[config.mk]
export PLATFORM = ihp-sg13g2
export DESIGN_NAME = key_repeat
export DESIGN_NICKNAME = d
export VERILOG_FILES = /design/src/rtl/key_repeat.sv
export SDC_FILE = /design/constraint.sdc
export NUM_CORES = 1
export LEC_CHECK = 0
export BUFFER_PORTS_ARGS = -buffer_cell sg13g2_buf_2
export CAP_MARGIN = 0
export CORE_AREA = 18 18 81 84
export CTS_CLUSTER_SIZE = 7
export DETAILED_ROUTE_END_ITERATION = 8
export DIE_AREA = 0 0 99 102
export GPL_ROUTABILITY_DRIVEN = 0
export SLEW_MARGIN = 25
export SYNTH_ARGS = -nofsm -noshare
export SYNTH_HDL_FRONTEND = slang
export SYNTH_SLANG_ARGS = --single-unit
export TNS_END_PERCENT = 50
[constraint.sdc]
create_clock -name frame_clk -period 1.2 [get_ports frame_clk]
set_clock_uncertainty 0.1 [all_clocks]
set_input_delay 0 -clock frame_clk [delete_from_list [all_inputs] [get_ports frame_clk]]
set_output_delay 0 -clock frame_clk [all_outputs]
set_load 0.05 [all_outputs]
[src/rtl/key_repeat.sv]
// Turns raw keycodes into one-frame move commands with DAS/ARR auto-repeat; all outputs are registered.
// Define KEY_REPEAT_AUTOREPEAT_EN to enable auto-repeat; otherwise every key is one-shot.
module key_repeat #(
  parameter int DAS_DELAY  = 10,
  parameter int ARR_PERIOD = 3
) (
  input  logic       frame_clk,
  input  logic       Reset,
  input  logic [7:0] keycode_in,
  output logic [7:0] keycode_out,
  output logic       key_valid,
  output logic       held
);

  typedef enum logic [1:0] {IDLE, HELD, DELAY, REPEAT} state_t;

  state_t     state, state_nxt;
  logic [7:0] last_key, last_key_nxt;
  logic [7:0] event_nxt;

`ifdef KEY_REPEAT_AUTOREPEAT_EN
  logic [5:0] cnt, cnt_nxt, cnt_inc;
  logic       repeatable;

  assign cnt_inc    = cnt + 6'd1;
  assign repeatable = (keycode_in == 8'h04) || (keycode_in == 8'h07) || (keycode_in == 8'h16);
`endif

  always_comb begin
    state_nxt    = state;
    last_key_nxt = last_key;
    event_nxt    = 8'h00;
`ifdef KEY_REPEAT_AUTOREPEAT_EN
    cnt_nxt      = cnt;
`endif
    if (keycode_in == 8'h00) begin
      state_nxt    = IDLE;
      last_key_nxt = 8'h00;
`ifdef KEY_REPEAT_AUTOREPEAT_EN
      cnt_nxt      = 6'd0;
`endif
    end else if (keycode_in != last_key) begin
      // Any different non-zero code is a fresh press, even without a release in between
      event_nxt    = keycode_in;
      last_key_nxt = keycode_in;
`ifdef KEY_REPEAT_AUTOREPEAT_EN
      cnt_nxt      = 6'd0;
      state_nxt    = repeatable ? DELAY : HELD;
`else
      state_nxt    = HELD;
`endif
    end else begin
`ifdef KEY_REPEAT_AUTOREPEAT_EN
      case (state)
        DELAY: begin
          if (cnt_inc == 6'(DAS_DELAY)) begin
            event_nxt = last_key;
            cnt_nxt   = 6'd0;
            state_nxt = REPEAT;
          end else begin
            cnt_nxt = cnt_inc;
          end
        end
        REPEAT: begin
          if (cnt_inc == 6'(ARR_PERIOD)) begin
            event_nxt = last_key;
            cnt_nxt   = 6'd0;
          end else begin
            cnt_nxt = cnt_inc;
          end
        end
        default: ;
      endcase
`endif
    end
  end

  always_ff @(posedge frame_clk or posedge Reset) begin
    if (Reset) begin
      state       <= IDLE;
      last_key    <= 8'h00;
      keycode_out <= 8'h00;
      key_valid   <= 1'b0;
      held        <= 1'b0;
    end else begin
      state       <= state_nxt;
      last_key    <= last_key_nxt;
      keycode_out <= event_nxt;
      key_valid   <= (event_nxt != 8'h00);
      held        <= (state_nxt != IDLE);
    end
  end

`ifdef KEY_REPEAT_AUTOREPEAT_EN
  always_ff @(posedge frame_clk or posedge Reset) begin
    if (Reset) cnt <= 6'd0;
    else       cnt <= cnt_nxt;
  end
`endif

endmodule

; ---- Word-level counts from Yosys, hierarchy flattened
; Index checks and enable logic that the tools add are counted.
[totals]
register_bits = 20
input_bits = 10
out_inout_bits = 10
word_cells = 16
[op_classes]
eq_ne = 1
mux = 6
n_reduce_logical = 4
[ops]
columns = operator, count
row1 = $mux 8, 4
row2 = $logic_not 8->1, 1
row3 = $ne 8x8->1, 1
row4 = $reduce_bool 8->1, 1
row5 = $mux 2, 2
row6 = $reduce_bool 2->1, 2

; ---- Depth between registers and ports, before layout
; Gate-level depths: netlist of run 1.
[logic_depth]
depth_word = 4
mapped_depth = 4
mapped_depth_nobuf = 4

; ---- Worst setup path before layout of run 1
; OpenSTA, ideal clock, no wires.
[synth_timing]
kind = reg-to-reg
startpoint = register last_key[7]
endpoint = register state[1]
setup_ns = 0.127
arrival_ns = 0.700
required_ns = 0.973
slack_ns = 0.272
stages_incl_launch_ff = 5
path_buffers = 0
synth_period_minus_slack_ns = 0.928
cell_sequence = dfrbpq_1 -> xor2_1 -> nor4_1 -> nand2_2 -> nor3_2
[synth_between]
elab_chain_cells = 3
[synth_rtl]
columns = item, line
row1 = start: declaration, 18  ; logic [7:0] last_key, last_key_nxt;
row2 = start signal: assignment, 87  ; last_key <= last_key_nxt;
row3 = $ne 8x8->1, 42  ; end else if (keycode_in != last_key) begin
row4 = $mux 2, 42
row5 = $mux 2, 36  ; if (keycode_in == 8'h00) begin
row6 = via state_nxt[1], 17  ; state_t state, state_nxt;
row7 = end signal: assignment, 86  ; state <= state_nxt;
row8 = end: declaration, 17
; The timed path passes the listed nets, and every way through them passes these cells.
; A chain may end at the register's enable or synchronous reset.

; ---- Worst setup path in the final report of run 1
[layout_timing]
startpoint = input port keycode_in[3]
endpoint = register state[1]
[layout_between]
elab_chain_cells = 3
elab_cells_between_ends = 4
cone_classes = eq/ne: 1 / mux: 2 / reduce/logical: 1
[layout_rtl]
columns = item, line
row1 = start: declaration, 9  ; input logic [7:0] keycode_in,
row2 = $ne 8x8->1, 42
row3 = $mux 2, 42
row4 = $mux 2 *, 36
row5 = via state_nxt[1], 17
; The timed path passes the listed nets; every way through them passes the cells marked *.

==> out/metrics.cfg, run 1 <==
[die]
num_rows=17
start_util_pct=34.2
fp.dieH_um=102
io_pins=20
tap_cells=0
die_x_um=99
core_um2=4010
dieArea_um2=10100

[setup_path]
path_class=in -> reg
crit_path_end=state[1]$_DFF_PP0_
cp_max_fo=6
start_kind=input pin
crit_slowest_cell=dlygate4sd3_1
reg2reg_depth=5
path_cells=dlygate4sd3_1, buf_2, xor2_1, nor4_2, nand2_2, buf_1, nor3_2
arrival_ns=1.09
cp_slowest_stage_delay_ns=0.37
required_ns=1.16
r2r_start=last_key[7]$_DFFE_PP0P_
crit_start=keycode_in[3]
end_kind=flip-flop
reg2reg_slack_ns=0.18
regToRegEndpoint=state[1]$_DFF_PP0_

[final_layout]
finalNonFillerCells=86
drive_gt1_share_pct=32.6
n_antenna_cell=0
postLayoutCoreUtil_pct=42.4
syn2layout_area_growth_pct=23.8
fillers=245
nets=98

[global_route]
grt_start_max_net_pins=9
track_usage_pct=3.31
antenna_found_initial=0
grt_pass1_wl_um=3440
grt_overflow_total=0
grt_pass1_vias=526

[drt]
wl_metal2_um=1150
dr_wl_metal3_um=911
wirelength_um=2070
routed-via-count=462
metal4_length_um=8
route.detailed.drc=0
dr.pass1.iters=4
drt-vias-per-instance=5.37
ant_nets=0
routedWlPerCell_um=24.1
drtIter0Drc=20

[yosys]
synth_most_common_cell=dfrbpq_1
synth-main-ff-cell=dfrbpq_1
synth_area_um2=1370
ys_ff_latch=20
ys_types=11
yosysSeqAreaShare_pct=71.4
synthTopCellsByCount=dfrbpq_1 (20), and2_1 (10), xor2_1 (8)
mappedNetlistNets=69
yosys.area.top_type=dfrbpq_1
synth.area.top_cells=dfrbpq_1 (71%), xor2_1 (8.5%), and2_1 (6.6%), buf_1 (3.7%), nor4_1 (3.2%)
syn_inst=59
synth.avg_cell_area_um2=23.2
yosysTopAreaCellShare_pct=71.4
yosys_warnings=1

[clocking]
clock_path_buffers=2
clock_latency_ns=0.18
cts_root_buf=buf_2
tritoncts=built
path_clk_slew_ns=0.06
cts_setup_buffers=0
ctsHtreeMaxLevel=2
cts.sinks=20
numCtsBuffers=5

[power_and_ir_drop]
vdd_ir_drop_max_uv=1970
finalPower_uw=1210
power_leakage_uw=0.154
power_density_nw_per_um2=712

[timing]
drv_fanout=0
hold_viol_final=0
timing.hold.ws_ns=0.0455
layout_min_cycle_time_ns=1.12
fmax_ghz=0.889
setup_viol=0
fin_setup_tns_ns=0
maxSlewViolCount=0
timing.slew.headroom_pct=91.1
rsz0062_at_grt=no
tightest_slew_ns=0.222
fin_crit_sh_pct=93.7

[placement]
place_inst=73
io_buffers=19

[run_status]
outcome=completed

[hold_path]
hold_class=in -> async

[run]
drv_cap=0

layout make-up:
class	instances	area, um^2	area share, %
multi-input cells	28	332	19.6
flip-flops and latches	20	980	57.7
repair buffers	30	325	19.1
clock buffers	5	45.4	2.67
inverters	3	16.3	0.962
layer usage:
metal / global-route usage (%) / share of wire [%] / up-vias
Metal1: - / - / 252
Metal2: 8.56 / 56 / 208
Metal5: 0 / 0 / -
Metal4: 0 / 0.39 / 0
Metal3: 5.02 / 44 / 2
cells by family (layout without fill, tap and decap cells):
group | after synthesis | count (layout) | synth area share [%]
AOI/OAI and AO/OA | 2 | 2 | 1.32
DFF | 20 | 20 | 71.4
buffers and inverters | 11 | 38 | 5.95
and+or+nand+nor | 18 | 18 | 12.8
xor gates and xnor gates | 8 | 8 | 8.47
per-stage QoR:
step | worst slack, ns | area [um^2]
floorplan | 0.272 | 1370
global placement | 0.151 | 1500
detailed placement | 0.131 | 1500
CTS | 0.0245 | 1680
global route | 0.0192 | 1700
finish | 0.0751 | 1700
critical path, delay by kind of cell:
kind	cells	cell delay, ns
buffers and inverters	3	0.59
xor gates and xnor gates	1	0.12
and+or+nand+nor	3	0.38
placed cells by master (no fill, tap or decap), drive strengths merged:
| cell | synthesis | routed |
|---|---|---|
| nand2 | 1 | 1 |
| inv | 3 | 3 |
| nor4 | 4 | 4 |
| and2 | 10 | 10 |
| dlygate4sd3 | 0 | 8 |
| a21oi | 2 | 2 |
| xor2 | 8 | 8 |
| dfrbpq | 20 | 20 |
| buf | 7 | 27 |
| nor3 | 1 | 1 |
| nor2 | 2 | 2 |
power by group:
part,switching (uW),internal (uW),total [uW]
registers,4.98,892,897
clock network,125,82.7,208
logic,58.5,45.5,104
how the worst min path moves through the flow:
stage / end / slack, ns / depth (start not counted) / startpoint
finish: keycode_out[1]$_DFF_PP0_ / 0.05 / 2 / Reset
global route: keycode_out[4]$_DFF_PP0_ / 0.04 / 2 / Reset
CTS: keycode_out[1]$_DFF_PP0_ / 0.04 / 2 / Reset
detailed placement: last_key[1]$_DFFE_PP0P_ / 0.02 / 1 / keycode_in[1]
global placement: last_key[4]$_DFFE_PP0P_ / 0.02 / 1 / keycode_in[4]
floorplan: last_key[0]$_DFFE_PP0P_ / -0.02 / 1 / keycode_in[0]
state kept, by name, summed over array words and instances (netlist names):
signal and flops:
keycode_out 8, held 1, key_valid 1, last_key 8, state 2
repair_timing:
action / in CTS / in global routing
hold buffers: 8 / 0
resized for setup: 0 / 2
endpoints found under the hold margin: 16 / 0
endpoints found under the setup margin: 0 / 4
Power figures use the tool's default switching activity.
==> run 2: changes to the inputs <==
==> constraint.sdc (replaced) <==
create_clock -name frame_clk -period 1.2 [get_ports frame_clk]
set_clock_uncertainty 0.1 [all_clocks]
set_input_delay 0.12 -clock frame_clk [delete_from_list [all_inputs] [get_ports frame_clk]]
set_output_delay 0.12 -clock frame_clk [all_outputs]
set_load 0.05 [all_outputs]
==> run 2 against run 1 <==
Effect of this change:
- non-clock buffer count up 3
- wire length up 3.3%
- clock power about the same
- maximum frequency up 7.0%
- global-route usage about the same
- die area unchanged
- sequential cell count unchanged
- hold slack worse by 0.033 ns
- sequential power about the same
- utilization up 0.41 points
- count of clock-buffer cells in the layout unchanged
- critical endpoint is now keycode_out[7]$_DFF_PP0_
- largest power group unchanged
- highest routed layer unchanged
==> out/metrics.cfg, run 2 (synthesis results as in run 1) <==
[drt]
routedWlPerCell_um=24.1  ; -0.20%
drtIter0Drc=26  ; +30%
route.detailed.drc=0  ; unchanged
ant_nets=0  ; unchanged
wirelength_um=2140  ; +3.3%
routed-via-count=463  ; +0.22%
drt-vias-per-instance=5.20  ; -3.2%
dr.pass1.iters=3  ; -1

[final_layout]
layout_commonest_cell=buf_2
finalNonFillerCells=89  ; +3.5%
n_antenna_cell=0  ; unchanged
final_cell_mix=buf_2 (24), dfrbpq_1 (20), and2_1 (10)
drive_gt1_share_pct=30.3  ; -2.2 points
nets=101  ; +3.1%
syn2layout_area_growth_pct=25.0
reg_top3=keycode_out x8, last_key x8, state x2

[run_status]
outcome=completed

[die]
tap_cells=0  ; unchanged
core_um2=4010  ; unchanged
dieArea_um2=10100  ; unchanged
fp.dieH_um=102  ; unchanged
die_x_um=99  ; unchanged
start_util_pct=34.2  ; unchanged
io_pins=20  ; unchanged
num_rows=17  ; unchanged

[timing]
fin_crit_sh_pct=87.6  ; -6.2 points
layout_min_cycle_time_ns=1.05  ; -0.0738 ns
hold_viol_final=0  ; unchanged
timing.slew.headroom_pct=90.9  ; -0.22 points
tightest_slew_ns=0.227  ; +0.00553 ns
rsz0062_at_grt=no
setup_viol=0  ; unchanged
drv_fanout=0  ; unchanged
fmax_ghz=0.951  ; +7.0%
fin_setup_tns_ns=0  ; unchanged
maxSlewViolCount=0  ; unchanged

[hold_path]
hold_class=in -> reg

[global_route]
grt_pass1_wl_um=3430  ; -0.41%
antenna_found_initial=0  ; unchanged
grt_pass1_vias=503  ; -4.4%
grt_start_max_net_pins=9  ; unchanged
grt_overflow_total=0  ; unchanged
track_usage_pct=3.35  ; +0.042 points

[setup_path]
start_kind=flip-flop
end_kind=flip-flop
required_ns=1.18  ; +0.02 ns
cp_max_fo=6  ; unchanged
arrival_ns=1.03  ; -0.06 ns
path_class=reg -> reg

[power_and_ir_drop]
power_density_nw_per_um2=705  ; -1.0%
power_leakage_uw=0.152  ; -1.1%
vdd_ir_drop_max_uv=3030  ; +54%

[run]
drv_cap=0  ; unchanged

[placement]
dp_hpwl_um=1570
io_buffers=19  ; unchanged
place_inst=75  ; +2.7%

[clocking]
cts.sinks=20  ; unchanged
tritoncts=built
ctsHtreeMaxLevel=2  ; unchanged
cts_root_buf=buf_2
clock_latency_ns=0.19  ; about the same
path_clk_slew_ns=0.05  ; about the same
clock_path_buffers=2  ; unchanged
numCtsBuffers=5  ; unchanged

## run 2: routing by layer
metal   up-vias  wire [um]  part of all wire (%)  global-route usage [%]
Metal1      260          -                     -                       -
Metal2      201       1210                    57                    8.56
Metal3        2        914                    43                    5.17
Metal4        0         13                  0.61                       0
Metal5        -          0                     0                       0
## run 2: repair_timing
action | CTS | global route
endpoints found under the hold margin | 9 | 2
setup buffers | 0 | 0
gates resized for setup | 0 | 0
hold buffers | 7 | 2
## run 2: path summary, 6_finish.rpt
kind / cells past startpoint / slack, ns / startpoint / endpoint
setup / recovery: 5 / 0.15 / last_key[4]$_DFFE_PP0P_ / keycode_out[7]$_DFF_PP0_
hold / removal: 2 / 0.01 / keycode_in[2] / keycode_out[2]$_DFF_PP0_
setup reg to reg: 5 / 0.15 / last_key[4]$_DFFE_PP0P_ / keycode_out[7]$_DFF_PP0_
hold reg to reg: 2 / 0.19 / state[1]$_DFF_PP0_ / state[1]$_DFF_PP0_
max in group asynchronous: 3 / 0.59 / Reset / last_key[3]$_DFFE_PP0P_
min in group asynchronous: 2 / 0.12 / Reset / keycode_out[4]$_DFF_PP0_
## run 2: metrics by stage
stage	hold WS (ns)	worst slack (ns)	total power, uW	cell area [um^2]	util [%]
2_1_floorplan	0.103	0.272	964	1370	-
3_5_place_dp	0.138	0.120	997	1520	38.0
4_1_cts	0.00474	0.143	1210	1680	41.9
6_report	0.0129	0.149	1210	1710	42.8
5_1_grt	0.00193	0.0914	1250	1710	42.8
3_3_place_gp	0.134	0.123	995	1520	38.0
## run 2: worst max-delay path, stage by stage (launching register included)
cell and delay, ns:
dfrbpq_1 0.19, xor2_1 0.10, nor4_1 0.23, nand2_2 0.13, buf_4 0.11, and2_1 0.08
## run 2: power by group
group          internal, uW  total [uW]  switching, uW
clock network          82.6         208            125
logic                  47.5         103           55.7
registers               893         898           5.16
total                  1020        1210            186
## run 2: area by class of cell
class                      instances  area (um^2)
clock buffer                       5         45.4
fill                             249         2300
inverter                           3         16.3
multi-input combinational         28          310
sequential                        20          980
timing repair buffer              33          363
==> run 3: changes to the inputs <==
- ABC_AREA: not set -> 1
==> run 3 against run 2 <==
Effect of this change:
- critical path depth grew 3
- utilization increased by 1.0 points
- sequential share of layout area decreased by 1.3 points
- hold slack improved by 0.12 ns
- cell count increased by 7.9%
- setup slack worse by 0.047 ns
- wire length decreased by 5.6%
- critical path type is now in -> reg
- critical endpoint is now keycode_out[0]$_DFF_PP0_
==> out/metrics.cfg, run 3 <==
[run_status]
outcome=completed

[die]
die_x_um=99  ; unchanged
num_rows=17  ; unchanged
tap_cells=0  ; unchanged
core_um2=4010  ; unchanged
start_util_pct=35.7  ; +1.4 points
io_pins=20  ; unchanged
dieArea_um2=10100  ; unchanged
fp.dieH_um=102  ; unchanged

[final_layout]
final_cell_mix=buf_2 (26), dfrbpq_1 (20), dlygate4sd3_1 (9)
multi_input_area_um2=341  ; +9.9%
nets=108  ; +6.9%
n_antenna_cell=0  ; unchanged
reg_top3=keycode_out x8, last_key x8, state x2
fin_area_um2=1750  ; +2.3%
fillers=243  ; -2.4%
drive_gt1_share_pct=32.3  ; +2.0 points
syn2layout_area_growth_pct=22.7
postLayoutCoreUtil_pct=43.8  ; +1.0 points
seqCellArea_um2=980  ; unchanged
layout_commonest_cell=buf_2

[global_route]
grt_start_max_net_pins=9  ; unchanged
grt_pass1_vias=538  ; +7.0%
grt_overflow_total=0  ; unchanged
antenna_found_initial=0  ; unchanged
track_usage_pct=3.30  ; -0.052 points
grt_pass1_wl_um=3330  ; -2.9%

[clocking]
tritoncts=built
clock_path_buffers=2  ; unchanged
cts.sinks=20  ; unchanged
cts_root_buf=buf_2
numCtsBuffers=5  ; unchanged
ctsHtreeMaxLevel=2  ; unchanged
path_clk_slew_ns=0.06  ; about the same
clock_latency_ns=0.19  ; about the same

[drt]
ant_nets=0  ; unchanged
route.detailed.drc=0  ; unchanged
drt-vias-per-instance=5.01  ; -3.7%
routed-via-count=481  ; +3.9%
drtIter0Drc=20  ; -23%
routedWlPerCell_um=21.1  ; -12%
dr.pass1.iters=3  ; unchanged
wirelength_um=2020  ; -5.6%

[timing]
tightest_slew_ns=0.218  ; -0.00948 ns
fin_setup_tns_ns=0  ; unchanged
hold_viol_final=0  ; unchanged
drv_fanout=0  ; unchanged
rsz0062_at_grt=no
fmax_ghz=0.910  ; -4.3%
fin_crit_sh_pct=91.5  ; +3.9 points
timing.hold.ws_ns=0.134  ; +0.122 ns
timing.slew.headroom_pct=91.3  ; +0.38 points
layout_min_cycle_time_ns=1.10  ; +0.0473 ns
setup_viol=0  ; unchanged
setup_ws_ns=0.102  ; -0.0473 ns
maxSlewViolCount=0  ; unchanged

[yosys]
yosys.area.top_type=dfrbpq_1
synth.avg_cell_area_um2=21.7  ; -6.8%
synthTopCellsByCount=dfrbpq_1 (20), xnor2_1 (8), buf_1 (7), nor2b_1 (7), nand2_1 (6)
ys_types=14  ; +3
synth_area_um2=1430  ; +4.2%
ys_ff_latch=20  ; unchanged
yosysSeqAreaShare_pct=68.5  ; -2.9 points
synth.area.top_cells=dfrbpq_1 (69%), xnor2_1 (8.1%), nor2b_1 (4.4%), buf_1 (3.6%), nand2_1 (3.0%)
synth-main-ff-cell=dfrbpq_1
synth_most_common_cell=dfrbpq_1
mappedNetlistNets=76  ; +10%
yosysTopAreaCellShare_pct=68.5  ; -2.9 points
syn_inst=66  ; +12%
yosys_warnings=1  ; unchanged

[power_and_ir_drop]
vdd_ir_drop_max_uv=4360  ; +44%
power.switching_uw=192  ; +3.1%
p_seq_share_pct=73.7  ; -0.6 points
power_leakage_uw=0.151  ; -0.80%
power_density_nw_per_um2=694  ; -1.6%
p_int_uw=1030  ; +0.25%
p_comb_share_pct=9.0  ; +0.5 points
pwr-share-clk_pct=17.3  ; about the same
p_sw_share_pct=15.8  ; +0.36 points

[setup_path]
start_kind=input pin
arrival_ns=1.08  ; +0.05 ns
required_ns=1.18  ; about the same
path_class=in -> reg
cp_max_fo=4  ; -2
end_kind=flip-flop

[placement]
preCtsSetupSlack_ns=0.149  ; +0.0285 ns
io_buffers=19  ; unchanged
dp_hpwl_um=1450  ; -7.9%
placed_area_um2=1530  ; +0.83%

[hold_path]
hold_class=in -> async

[run]
drv_cap=0  ; unchanged

run 3: cell type report:
class                      count  share of cell area [%]
inverter                       4                    1.24
sequential                    20                    55.8
clock buffer                   5                    2.59
multi-input combinational     33                    19.4
timing repair buffer          34                    20.9
run 3: through the flow:
stage               total power [uW]  instances
CTS                             1230         92
finish                          1220         96
detailed placement              1000         79
global placement                1000         79
global route                    1260         96
floorplan                        971         66
run 3: kinds of logic (layout without fill, tap and decap cells):
family                    Yosys count  count (layout)  share of synthesized area [%]
xor gates and xnor gates            8               8                           8.12
buffers and inverters              13              43                           7.74
DFF                                20              20                           68.5
and+or+nand+nor                    25              25                           15.6
run 3: timing repair:
| action | in CTS | in global routing |
|---|---|---|
| endpoints found under the hold margin | 12 | 1 |
| hold buffers | 8 | 1 |
| setup buffers | 0 | 3 |
| setup endpoints to repair | 0 | 2 |
| resized for setup | 0 | 1 |
run 3: worst paths after layout:
check	from	to	slack [ns]	cells after the start
setup / recovery	keycode_in[3]	keycode_out[0]$_DFF_PP0_	0.10	8
hold / removal	Reset	last_key[2]$_DFFE_PP0P_	0.13	2
setup reg to reg	last_key[0]$_DFFE_PP0P_	keycode_out[0]$_DFF_PP0_	0.28	6
hold reg to reg	state[1]$_DFF_PP0_	state[1]$_DFF_PP0_	0.19	2
max in group asynchronous	Reset	keycode_out[4]$_DFF_PP0_	0.57	3
min in group frame_clk	keycode_in[2]	key_valid$_DFF_PP0_	0.17	4
run 3: metal layers:
metal / part of all wire [%] / routed length, um / vias to the layer above / GRT usage [%]
Metal5: 0 / 0 / - / 0
Metal3: 43 / 865 / 0 / 5.05
Metal1: - / - / 271 / -
Metal2: 57 / 1160 / 210 / 8.46
Metal4: 0 / 0 / 0 / 0
run 3: critical path, cell delays in order:
cell	delay [ns]
dlygate4sd3_1	0.37
buf_2	0.09
xnor2_1	0.08
nand2_1	0.07
nor2_2	0.09
and2_2	0.13
buf_2	0.09
nor2b_1	0.03
run 3: power groups by stage:
stage | Sequential [uW] | Combinational, uW | Clock, uW
CTS | 897 | 108 | 221
global route | 897 | 118 | 243
floorplan | 933 | 38.7 | 0
detailed placement | 909 | 92.2 | 0
finish | 897 | 109 | 211
global placement | 909 | 91.4 | 0
